File: src/rtl/sdhci_dat_rx_lanes.sv
`timescale 1ns/1ps
// sdhci_dat_rx_lanes: SD DAT block receiver for 1/4/8 lanes with per-lane CRC16, end-bit check and 32-bit word streaming.
// Define SDHCI_RX_TIMEOUT_EN to enable the start-bit wait timeout (otherwise timeout_i is ignored).
module sdhci_dat_rx_lanes #(
    parameter int MaxLanes       = 8,
    parameter int BlockSizeWidth = 12,
    parameter int TimeoutWidth   = 24
) (
    input  logic                      clk_i,
    input  logic                      rst_ni,
    input  logic                      sd_clk_en_p_i,
    input  logic                      start_i,
    input  logic [1:0]                bus_width_i,
    input  logic [BlockSizeWidth-1:0] block_size_i,
    input  logic [TimeoutWidth-1:0]   timeout_i,
    input  logic [MaxLanes-1:0]       dat_i,
    output logic [31:0]               word_o,
    output logic                      word_valid_o,
    input  logic                      word_ready_i,
    output logic                      pause_sd_clk_o,
    output logic                      busy_o,
    output logic                      done_o,
    output logic                      crc_error_o,
    output logic                      end_bit_error_o,
    output logic                      timeout_error_o
);
    typedef enum logic [2:0] {S_IDLE, S_WAIT, S_DATA, S_CRC, S_END, S_DRAIN} state_t;

    state_t                    r_state, w_state_nx;
    logic [1:0]                r_lw, w_lw_in;
    logic [BlockSizeWidth-1:0] r_block_size, r_byte_cnt;
    logic [3:0]                r_cnt, w_last_bit;
    logic [7:0]                r_byte, w_byte_in, w_dat, w_mask, w_crc_msb;
    logic [15:0]               r_crc [MaxLanes];
    logic                      r_crc_err, r_end_err;
    logic [31:0]               r_asm, w_asm_next, r_word;
    logic                      r_asm_full, r_valid;
    logic                      r_done, r_crc_err_p, r_end_err_p, r_to_err_p;
    logic                      w_tick, w_pause, w_start_bit, w_byte_done, w_last_byte;
    logic                      w_word_done, w_out_free, w_drained, w_timeout;

    function automatic logic [15:0] crc16_step(input logic [15:0] c, input logic d);
        return {c[14:0], 1'b0} ^ ((c[15] ^ d) ? 16'h1021 : 16'h0000);
    endfunction

    assign w_dat       = 8'(dat_i);
    assign w_lw_in     = (bus_width_i == 2'b10 && MaxLanes >= 8) ? 2'd2 :
                         (bus_width_i == 2'b01 && MaxLanes >= 4) ? 2'd1 : 2'd0;
    assign w_mask      = (r_lw == 2'd2) ? 8'hFF : (r_lw == 2'd1) ? 8'h0F : 8'h01;
    assign w_last_bit  = (r_lw == 2'd2) ? 4'd0 : (r_lw == 2'd1) ? 4'd1 : 4'd7;
    assign w_byte_in   = (r_lw == 2'd2) ? w_dat :
                         (r_lw == 2'd1) ? {r_byte[3:0], w_dat[3:0]} : {r_byte[6:0], w_dat[0]};
    assign w_pause     = r_state == S_DATA && r_asm_full && r_valid && !word_ready_i;
    assign w_tick      = sd_clk_en_p_i && !w_pause;
    assign w_start_bit = (w_dat & w_mask) == 8'h00;
    assign w_byte_done = r_state == S_DATA && w_tick && r_cnt == w_last_bit;
    assign w_last_byte = r_byte_cnt + BlockSizeWidth'(1) == r_block_size;
    assign w_word_done = w_byte_done && (r_byte_cnt[1:0] == 2'd3 || w_last_byte);
    assign w_out_free  = !r_valid || word_ready_i;
    assign w_drained   = r_state == S_DRAIN && !r_valid && !r_asm_full;

    assign word_o          = r_word;
    assign word_valid_o    = r_valid;
    assign pause_sd_clk_o  = w_pause;
    assign busy_o          = r_state != S_IDLE;
    assign done_o          = r_done;
    assign crc_error_o     = r_crc_err_p;
    assign end_bit_error_o = r_end_err_p;
    assign timeout_error_o = r_to_err_p;

`ifdef SDHCI_RX_TIMEOUT_EN
    logic [TimeoutWidth-1:0] r_timeout, r_to_cnt;
    assign w_timeout = r_state == S_WAIT && w_tick && !w_start_bit && r_timeout != '0 &&
                       r_to_cnt + TimeoutWidth'(1) == r_timeout;
    // Count non-start ticks while waiting for the start bit.
    always_ff @(posedge clk_i or negedge rst_ni) begin
        if (!rst_ni) begin
            r_timeout <= '0;
            r_to_cnt  <= '0;
        end else if (r_state == S_IDLE && start_i) begin
            r_timeout <= timeout_i;
            r_to_cnt  <= '0;
        end else if (r_state == S_WAIT && w_tick) begin
            r_to_cnt <= r_to_cnt + TimeoutWidth'(1);
        end
    end
`else
    logic w_unused_timeout;
    assign w_timeout        = 1'b0;
    assign w_unused_timeout = ^timeout_i;
`endif

    // Top bit of every lane CRC, compared against received CRC bits.
    always_comb begin
        w_crc_msb = '0;
        for (int i = 0; i < MaxLanes; i++) w_crc_msb[i] = r_crc[i][15];
    end

    // Merge the completed byte into the assembly word (fresh word once the old one has left).
    always_comb begin
        w_asm_next = r_asm_full ? '0 : r_asm;
        if (w_byte_done) w_asm_next[8*r_byte_cnt[1:0] +: 8] = w_byte_in;
    end

    // FSM state register.
    always_ff @(posedge clk_i or negedge rst_ni) begin
        if (!rst_ni) r_state <= S_IDLE;
        else         r_state <= w_state_nx;
    end

    // FSM next-state logic.
    always_comb begin
        w_state_nx = r_state;
        case (r_state)
            S_IDLE:  if (start_i && block_size_i != '0) w_state_nx = S_WAIT;
            S_WAIT:  if (w_tick && w_start_bit) w_state_nx = S_DATA;
                     else if (w_timeout) w_state_nx = S_IDLE;
            S_DATA:  if (w_byte_done && w_last_byte) w_state_nx = S_CRC;
            S_CRC:   if (w_tick && r_cnt == 4'd15) w_state_nx = S_END;
            S_END:   if (w_tick) w_state_nx = S_DRAIN;
            S_DRAIN: if (w_drained) w_state_nx = S_IDLE;
            default: w_state_nx = S_IDLE;
        endcase
    end

    // Block configuration, bit/byte counters and error accumulation.
    always_ff @(posedge clk_i or negedge rst_ni) begin
        if (!rst_ni) begin
            r_lw         <= '0;
            r_block_size <= '0;
            r_byte       <= '0;
            r_cnt        <= '0;
            r_byte_cnt   <= '0;
            r_crc_err    <= 1'b0;
            r_end_err    <= 1'b0;
        end else if (r_state == S_IDLE && start_i) begin
            r_lw         <= w_lw_in;
            r_block_size <= block_size_i;
            r_cnt        <= '0;
            r_byte_cnt   <= '0;
            r_crc_err    <= 1'b0;
            r_end_err    <= 1'b0;
        end else if (w_tick) begin
            if (r_state == S_DATA) begin
                r_byte <= w_byte_in;
                r_cnt  <= w_byte_done ? 4'd0 : r_cnt + 4'd1;
                if (w_byte_done) r_byte_cnt <= r_byte_cnt + BlockSizeWidth'(1);
            end
            if (r_state == S_CRC) begin
                r_cnt     <= r_cnt + 4'd1;
                r_crc_err <= r_crc_err | (|((w_dat ^ w_crc_msb) & w_mask));
            end
            if (r_state == S_END) r_end_err <= |(~w_dat & w_mask);
        end
    end

    // Per-lane CRC16: accumulate over data, then shift out for comparison.
    always_ff @(posedge clk_i or negedge rst_ni) begin
        if (!rst_ni) begin
            for (int i = 0; i < MaxLanes; i++) r_crc[i] <= '0;
        end else begin
            for (int i = 0; i < MaxLanes; i++) begin
                if (r_state == S_IDLE && start_i) r_crc[i] <= '0;
                else if (r_state == S_DATA && w_tick && w_mask[i]) r_crc[i] <= crc16_step(r_crc[i], w_dat[i]);
                else if (r_state == S_CRC && w_tick) r_crc[i] <= {r_crc[i][14:0], 1'b0};
            end
        end
    end

    // Assembly and output word registers with same-cycle handoff on accept.
    always_ff @(posedge clk_i or negedge rst_ni) begin
        if (!rst_ni) begin
            r_asm      <= '0;
            r_asm_full <= 1'b0;
            r_word     <= '0;
            r_valid    <= 1'b0;
        end else if (r_asm_full && w_out_free) begin
            r_word     <= r_asm;
            r_valid    <= 1'b1;
            r_asm      <= w_asm_next;
            r_asm_full <= w_word_done;
        end else if (w_word_done && w_out_free) begin
            r_word  <= w_asm_next;
            r_valid <= 1'b1;
            r_asm   <= '0;
        end else begin
            if (w_byte_done) r_asm <= w_asm_next;
            if (w_word_done) r_asm_full <= 1'b1;
            if (word_ready_i) r_valid <= 1'b0;
        end
    end

    // One-cycle completion and error pulses.
    always_ff @(posedge clk_i or negedge rst_ni) begin
        if (!rst_ni) begin
            r_done      <= 1'b0;
            r_crc_err_p <= 1'b0;
            r_end_err_p <= 1'b0;
            r_to_err_p  <= 1'b0;
        end else begin
            r_done      <= (r_state == S_IDLE && start_i && block_size_i == '0) || w_drained || w_timeout;
            r_crc_err_p <= w_drained && r_crc_err;
            r_end_err_p <= w_drained && r_end_err;
            r_to_err_p  <= w_timeout;
        end
    end
endmodule

File: config.mk
export PLATFORM = asap7
export DESIGN_NAME = sdhci_dat_rx_lanes
export DESIGN_NICKNAME = d
export VERILOG_FILES = /design/src/rtl/sdhci_dat_rx_lanes.sv
export SDC_FILE = /design/constraint.sdc
export NUM_CORES = 1
export LEC_CHECK = 0
export BUFFER_PORTS_ARGS = -buffer_cell BUFx2_ASAP7_75t_R
export CAP_MARGIN = 10
export CORE_MARGIN = 1
export CORE_UTILIZATION = 55
export CORNER = TC
export CTS_CLUSTER_DIAMETER = 15
export CTS_CLUSTER_SIZE = 12
export DETAILED_ROUTE_END_ITERATION = 8
export PLACE_DENSITY = 0.75
export REMOVE_ABC_BUFFERS = 1
export SETUP_SLACK_MARGIN = 15.0
export SLEW_MARGIN = 20
export SYNTH_ARGS = -nofsm -noshare
export SYNTH_HDL_FRONTEND = slang
export SYNTH_SLANG_ARGS = --single-unit
export TNS_END_PERCENT = 1
File: constraint.sdc
# times in ps, capacitances in fF
create_clock -name clk_i -period 480 [get_ports clk_i]
set_input_delay 120 -clock clk_i [delete_from_list [all_inputs] [get_ports clk_i]]
set_output_delay 120 -clock clk_i [all_outputs]
set_load 0.5 [all_outputs]
==> flow_summary.ini, run 1 <==
[logic_synthesis]
avgSynthCellArea_um2 = 0.157
ys.flop_type = DFFASRHQNx1
synth_top_cell_by_area = DFFASRHQNx1
synth_top_area_share = 0.504
synth.most_common_cell = DFFASRHQNx1
yosys-top-cells-count = DFFASRHQNx1, OR3x1, OAI21x1
ys_warn_count = 1
synthCells = 1146
synth_cell_types = 39
ys_seq_elements = 239
syn_area_um2 = 180
yosys-top-cells-area = DFFASRHQNx1, OAI21x1, OR3x1, OAI22x1, AO21x1
async_flop_share = 1.00
ys_seq_area_frac = 0.504

[die]
coreArea_um2 = 321
start_util = 0.559
dieArea_um2 = 403
die_w_um = 20.1
io_pins = 90
die_y_um = 20.1
placementRows = 66

[final_layout]
fillers = 1642
area_growth_pct = 10.5
ff_latch_area_um2 = 90.6
nets = 1468
drive_gt1_frac = 0.206
diodes = 0
multi_input_area_um2 = 77.3

[sta]
min_period_ps = 446
rsz0062_at_grt = no
fmax_mhz = 2240
slew_headroom = 0.0916
tightestPinTransition_ps = 291
setup_violations = 0
whs_ps = 18.9
final_hold_viol_count = 0
slew_violations = 0
setup_tns_ps = 0
min_period_over_period = 0.929
fin_skew_ps = 6.10

[power]
p_leak_uw = 0.146
ir_drop_v = 0.00369
powerDensity_nw_per_um2 = 9960

[place]
hpwl_um = 2200
place_congestion = 0.561
io_buffers = 64

[routing]
routedWlPerCell_um = 2.10
drc = 0
wl_m4_um = 300
viasPerCell = 7.56
wl_m3_um = 1690
first_pass_iters = 4
vias = 11700
dr.first_iter.drc_count = 402
antenna_left = 0
m2_length_um = 1200
drt-total-wl_um = 3250

[worst_setup_path]
critical_path_class = reg2reg
arrival_ps = 521
start_kind = flop
worstPathMaxFanout = 14
end_kind = flop
cp.required_ps = 556

[grt]
overflow = 0
grt_pass1_wl_um = 5290
grt_max_degree = 128
grt_use_total = 0.0964
grt_pass1_vias = 10600

[run]
cap_violations = 0

[clock_tree]
cts_buffers = 23
root_buffer = BUFx4
hold_buffers = 0
clk_latency_ps = 96
ctsResizeCount = 0
cts_buffer_depth = 3
cts_tree = built
cts_setup_buffers = 0
htreeDepth = 1
cts_sinks = 239
cts.clk_slew.worst_paths_ps = 16

[outcome]
status = completed

[worst_hold_path]
hold_class = in2async
per-stage QoR:
| step | std cells | worst slack, ps | util | total power [uW] | area, um^2 |
|---|---|---|---|---|---|
| floorplan | 1298 | -330 | - | 1500 | 183 |
| global placement | 1524 | 30.0 | 0.606 | 1640 | 195 |
| detailed placement | 1524 | 30.0 | 0.606 | 1650 | 195 |
| CTS | 1548 | 36.6 | 0.618 | 1980 | 199 |
| global route | 1548 | 23.8 | 0.618 | 2050 | 199 |
| finish | 1548 | 34.2 | 0.618 | 1980 | 199 |
where the power goes:
group / internal [uW] / switching [uW] / leakage (uW)
Combinational: 323 / 450 / 0.104
Sequential: 718 / 152 / 0.0374
Clock: 154 / 180 / 0.00520
Total: 1200 / 783 / 0.146
logic make-up (layout without fill, tap and decap cells):
logic type	count (synthesis)	in the layout	share of synthesized area
buffers and inverters	188	220	0.0650
xor gates and xnor gates	41	41	0.0366
adders and majority gates	1	1	0.000730
and+or+nand+nor	312	312	0.156
AOI/OAI and AO/OA	363	363	0.237
DFF	239	239	0.504
other	2	240	0.000487
cell usage in the layout, fill, tap and decap left out, types with 2 or more instances in the layout:
master and instances:
AO22x1 2, OR5x1 6, AND5x1 4, BUFx4 3, DFFASRHQNx1 239, XOR2x2 20, AO32x1 3, AND3x1 67
AO21x2 31, NAND3x1 2, AOI21x1 6, XNOR2x2 21, OR2x2 19, AND2x2 18, AO221x1 3, BUFx6f 6
TIEHIx1 239, OA211x2 18, AO21x1 81, BUFx2 64, AOI211x1 3, OAI22x1 50, INVx1 102, AO31x2 14
NAND2x1 27, BUFx8 20, NOR2x1 26, OA22x2 2, OA21x2 28, OAI21x1 121, AND4x1 6, OR4x1 5
OR3x1 130, NOR3x1 2, BUFx3 22, BUFx10 3
area by class of cell:
class,instances,area share
repair buffers,94,0.0403
clock buffers,24,0.0195
well taps,132,0.0194
tie cells,240,0.0529
flip-flops and latches,239,0.456
inverters,102,0.0225
multi-input cells,717,0.389
flip-flops by register name, indices dropped and copies added, names as in the netlist, 2 cells and up:
signal	flops
r_lw	2
r_block_size	12
r_byte	7
r_asm	32
word_o	32
r_state	3
r_byte_cnt	12
r_cnt	4
r_crc	128
metal layers:
layer,part of all wire,vias to the layer above,GRT usage
M7,0,-,0
M3,0.52,668,0.201
M5,0.021,0,0.0170
M6,0,0,0
M2,0.37,6691,0.237
M4,0.092,73,0.0162
M1,-,4268,-
critical path, stage by stage, from the launching register on:
cell         delay, ps
DFFASRHQNx1         79
OR5x1               65
XNOR2x2             34
AND5x1              43
OA211x2             29
AND5x1              45
OAI21x1             45
BUFx3               43
OAI22x1             17
AO21x2              21
path summary, 6_finish.rpt:
check / slack (ps) / depth (start not counted) / to / from
setup / recovery: 34 / 9 / word_o[20]$_DFFE_PN0P_ / r_byte_cnt[4]$_DFFE_PN0P_
max in group asynchronous: 290 / 2 / word_o[1]$_DFFE_PN0P_ / rst_ni
setup reg to reg: 34 / 9 / word_o[20]$_DFFE_PN0P_ / r_byte_cnt[4]$_DFFE_PN0P_
hold reg to reg: 55 / 1 / r_crc[34]$_DFFE_PN0P_ / r_crc[34]$_DFFE_PN0P_
hold / removal: 19 / 1 / r_crc[82]$_DFFE_PN0P_ / rst_ni
min in group clk_i: 46 / 2 / r_block_size[6]$_DFFE_PN0P_ / block_size_i[6]
Power figures use the tool's default switching activity.
==> inputs of run 2 (changes only) <==
--- a/config.mk
+++ b/config.mk
@@ -10,6 +10,7 @@
 export CORE_MARGIN = 1
 export CORE_UTILIZATION = 55
 export CORNER = TC
+export CTS_BUF_LIST = BUFx4_ASAP7_75t_R
 export CTS_CLUSTER_DIAMETER = 15
 export CTS_CLUSTER_SIZE = 12
 export DETAILED_ROUTE_END_ITERATION = 8
==> run 2 against run 1 <==
The flow now finishes with violations (slew limit). Final cell count unchanged. Maximum frequency down 0.49%. Global-route usage about the same. Sequential cell count unchanged. Via count up 0.32%. Routed wire length about the same. Sequential share of layout area up 0.33 points. Clock skew up 1.4 ps. Die area unchanged. Largest power group unchanged.
==> flow_summary.ini, run 2 (synthesized netlist as in run 1, its figures left out) <==
[sta]
fin_skew_ps = 7.50
final_hold_viol_count = 0
tightestPinTransition_ps = 361
min_period_ps = 448
setup_violations = 0
whs_ps = 19.2
min_period_over_period = 0.933
slew_violations = 45
slew_headroom = -0.128
rsz0062_at_grt = no
fmax_mhz = 2230

[clock_tree]
cts_setup_buffers = 0
htreeDepth = 1
hold_buffers = 0
clk_latency_ps = 97
root_buffer = BUFx4
cts_buffer_depth = 3
ctsResizeCount = 0
cts.clk_slew.worst_paths_ps = 24
cts_tree = built
cts_buffers = 23
cts_sinks = 239

[grt]
m4_usage = 0.0164
grt_pass1_wl_um = 5290
grt.busiest_layer = M2
use_m2 = 0.237
overflow = 0
grt_use_total = 0.0965
grt_max_degree = 128
grt_pass1_vias = 10600
use_m3 = 0.202

[final_layout]
largest_reg_flops = 128
diodes = 0
final_area_um2 = 197
nets = 1468
final_util = 0.614
area_growth_pct = 9.75
drive_gt1_frac = 0.206
largest-register = r_crc
fillers = 1653
final_cell_mix = DFFASRHQNx1, TIEHIx1, OR3x1

[worst_hold_path]
hold_class = in2async

[die]
die_w_um = 20.1
dieArea_um2 = 403
start_util = 0.559
io_pins = 90
placementRows = 66
die_y_um = 20.1
coreArea_um2 = 321

[place]
dpl-instance-area_um2 = 195
place_congestion = 0.561
hpwl_um = 2200
io_buffers = 64

[worst_setup_path]
cp.required_ps = 557
crit_chain = OR5x1 > XNOR2x2 > AND5x1 > OA211x2 > AND5x1 > OAI21x1 > BUFx3 > OAI22x1 > AO21x2
cp_slowest_cell = DFFASRHQNx1
start_kind = flop
critPathMaxStageDelay_ps = 82
worstPathMaxFanout = 14
cp_common_cell = AND5x1
r2r_slack_ps = 32
end_kind = flop
critical_path_class = reg2reg
crit_family = simple AND/OR/NAND/NOR gates
arrival_ps = 525
crit_buf_inv = 1

[routing]
viasPerCell = 7.58
dr.first_iter.drc_count = 439
drt-total-wl_um = 3250
first_pass_iters = 4
antenna_left = 0
routedWlPerCell_um = 2.10
vias = 11700
drc = 0

[outcome]
status = finished with violations
violations = slew limit

[power]
p_leak_uw = 0.144
ir_drop_v = 0.00363
powerDensity_nw_per_um2 = 9660

[run]
cap_violations = 0
## run 2: cell count changes in the layout (fill, tap and decap cells not counted)
cell,before,now
BUFx4,3,24
BUFx2,64,63
BUFx8,20,0
## run 2: final cells by class
class / instances / area (um^2) / area share
tie: 240 / 10.5 / 0.0532
tap: 132 / 3.85 / 0.0195
sequential: 239 / 90.6 / 0.459
multi-input combinational: 717 / 77.3 / 0.392
clock buffer: 24 / 2.45 / 0.0124
inverter: 102 / 4.46 / 0.0226
timing repair buffer: 94 / 8.00 / 0.0406
## run 2: final timing paths
path / to / start / cells past startpoint
hold / removal: r_crc[89]$_DFFE_PN0P_ / rst_ni / 1
max in group asynchronous: word_o[9]$_DFFE_PN0P_ / rst_ni / 2
setup reg to reg: word_o[17]$_DFFE_PN0P_ / r_byte_cnt[4]$_DFFE_PN0P_ / 9
min in group clk_i: r_block_size[2]$_DFFE_PN0P_ / block_size_i[2] / 2
hold reg to reg: r_crc[41]$_DFFE_PN0P_ / r_crc[41]$_DFFE_PN0P_ / 1
setup / recovery: word_o[17]$_DFFE_PN0P_ / r_byte_cnt[4]$_DFFE_PN0P_ / 9
## run 2: power by group
| part | switching, uW | internal (uW) |
|---|---|---|
| Combinational | 450 | 323 |
| Sequential | 152 | 715 |
| Clock | 174 | 90.4 |
| Total | 776 | 1130 |
## run 2: layer usage
layer  vias up  wire length, um
M7           -                0
M5           0               70
M2        6736             1190
M4          74              296
M3         660             1700
M6           0                0
M1        4268                -
## run 2: per-stage QoR
stage               setup TNS (ps)  power, uW  std cells  setup slack [ps]
floorplan                   -21538       1500       1298              -330
global placement                 0       1640       1524              30.0
detailed placement               0       1650       1524              30.0
CTS                              0       1910       1548              35.7
global route                     0       1980       1548              20.7
finish                           0       1900       1548              32.0
==> inputs of run 3 (changes only) <==
--- a/config.mk
+++ b/config.mk
@@ -14,7 +14,7 @@
 export CTS_CLUSTER_DIAMETER = 15
 export CTS_CLUSTER_SIZE = 12
 export DETAILED_ROUTE_END_ITERATION = 8
-export PLACE_DENSITY = 0.75
+export PLACE_DENSITY = 0.8
 export REMOVE_ABC_BUFFERS = 1
 export SETUP_SLACK_MARGIN = 15.0
 export SLEW_MARGIN = 20
==> run 3 against run 2 <==
The run now ends clean. Die area did not move. Sequential share of layout area rose by 0.061 points. Final cell count is 0.19% lower. Design area decreased by 0.13%. Largest power group unchanged.
==> flow_summary.ini, run 3 (synthesized netlist as in run 1, its figures left out) <==
[outcome]
status = completed

[clock_tree]
cts_setup_buffers = 0
clk_latency_ps = 95
cts.clk_slew.worst_paths_ps = 24
cts_buffers = 23
cts_tree = built
cts_sinks = 239
root_buffer = BUFx4
htreeDepth = 1
cts_buffer_depth = 3
ctsResizeCount = 0
hold_buffers = 0

[die]
die_y_um = 20.1
dieArea_um2 = 403
coreArea_um2 = 321
die_w_um = 20.1
placementRows = 66
io_pins = 90
start_util = 0.559

[place]
dpl-instance-area_um2 = 194
dp_slack_ps = 29.2
place_congestion = 0.568
io_buffers = 64
hpwl_um = 2210

[grt]
grt_pass1_vias = 10700
grt_pass1_wl_um = 5320
grt_use_total = 0.0967
grt_max_degree = 128
overflow = 0

[worst_setup_path]
reg2reg_from = r_byte_cnt[2]$_DFFE_PN0P_
crit_start = r_byte_cnt[2]$_DFFE_PN0P_
end_kind = flop
r2r_slack_ps = 8
critPathMaxStageDelay_ps = 84
critical_path_class = reg2reg
worstPathMaxFanout = 33
start_kind = flop
arrival_ps = 561
cp.required_ps = 569
crit_family = simple AND/OR/NAND/NOR gates
crit_buf_inv = 1
cp_slowest_cell = DFFASRHQNx1
crit_chain = OR4x1 > XNOR2x2 > AND5x1 > OA211x2 > AND5x1 > OAI21x1 > BUFx6f > OA211x2 > AO21x1

[sta]
slew_headroom = 0.107
min_period_over_period = 0.982
slew_violations = 0
setup_slack_ps = 8.41
whs_ps = 24.8
min_period_ps = 472
fin_skew_ps = 7.21
final_hold_viol_count = 0
setup_violations = 0
tightestPinTransition_ps = 286
fmax_mhz = 2120
setup_tns_ps = 0
rsz0062_at_grt = no

[final_layout]
area_growth_pct = 9.61
diodes = 0
largest_reg_flops = 128
final_area_um2 = 197
final_cell_mix = DFFASRHQNx1, TIEHIx1, OR3x1
nets = 1465
drive_gt1_frac = 0.204
largest-register = r_crc

[routing]
antenna_left = 0
routedWlPerCell_um = 2.10
dr.first_iter.drc_count = 335
drt-total-wl_um = 3240
vias = 11800
first_pass_iters = 4
drc = 0
viasPerCell = 7.61

[worst_hold_path]
hold_class = in2async

[power]
ir_drop_v = 0.00354
p_leak_uw = 0.143
powerDensity_nw_per_um2 = 9650

[run]
cap_violations = 0
[run 3: power by group]
part | switching (uW) | internal, uW | leakage (uW) | total (uW)
Sequential | 155 | 715 | 0.0374 | 870
Clock | 174 | 90.4 | 0.00286 | 264
Combinational | 444 | 323 | 0.103 | 767
Total | 773 | 1130 | 0.143 | 1900
[run 3: layout make-up]
cell class	count	area, um^2
inverter	102	4.46
sequential	239	90.6
tie	240	10.5
fill	1585	124
clock buffer	24	2.45
multi-input combinational	717	77.3
timing repair buffer	91	7.74
tap	132	3.85
[run 3: path summary, 6_finish.rpt]
kind                                          endpoint  depth (start not counted)
max in group asynchronous        r_asm[10]$_DFFE_PN0P_                          2
max                              r_asm[16]$_DFFE_PN0P_                          9
min in group clk_i         r_block_size[4]$_DFFE_PN0P_                          2
min                               r_crc[6]$_DFFE_PN0P_                          1
min reg2reg                       r_crc[6]$_DFFE_PN0P_                          1
max reg2reg                      r_asm[16]$_DFFE_PN0P_                          9
[run 3: through the flow]
stage	std cells	utilization	total power [uW]
after global routing	1545	0.613	1970
after floorplan	1298	-	1500
after global placement	1519	0.605	1640
after CTS	1543	0.612	1910
final	1545	0.613	1900
after detailed placement	1519	0.605	1650
[run 3: per-layer routing]
| metal | track usage | wire length [um] |
|---|---|---|
| M2 | 0.235 | 1120 |
| M3 | 0.204 | 1690 |
| M4 | 0.0167 | 357 |
| M5 | 0.0172 | 74 |
| M6 | 0 | 0 |
| M7 | 0 | 0 |
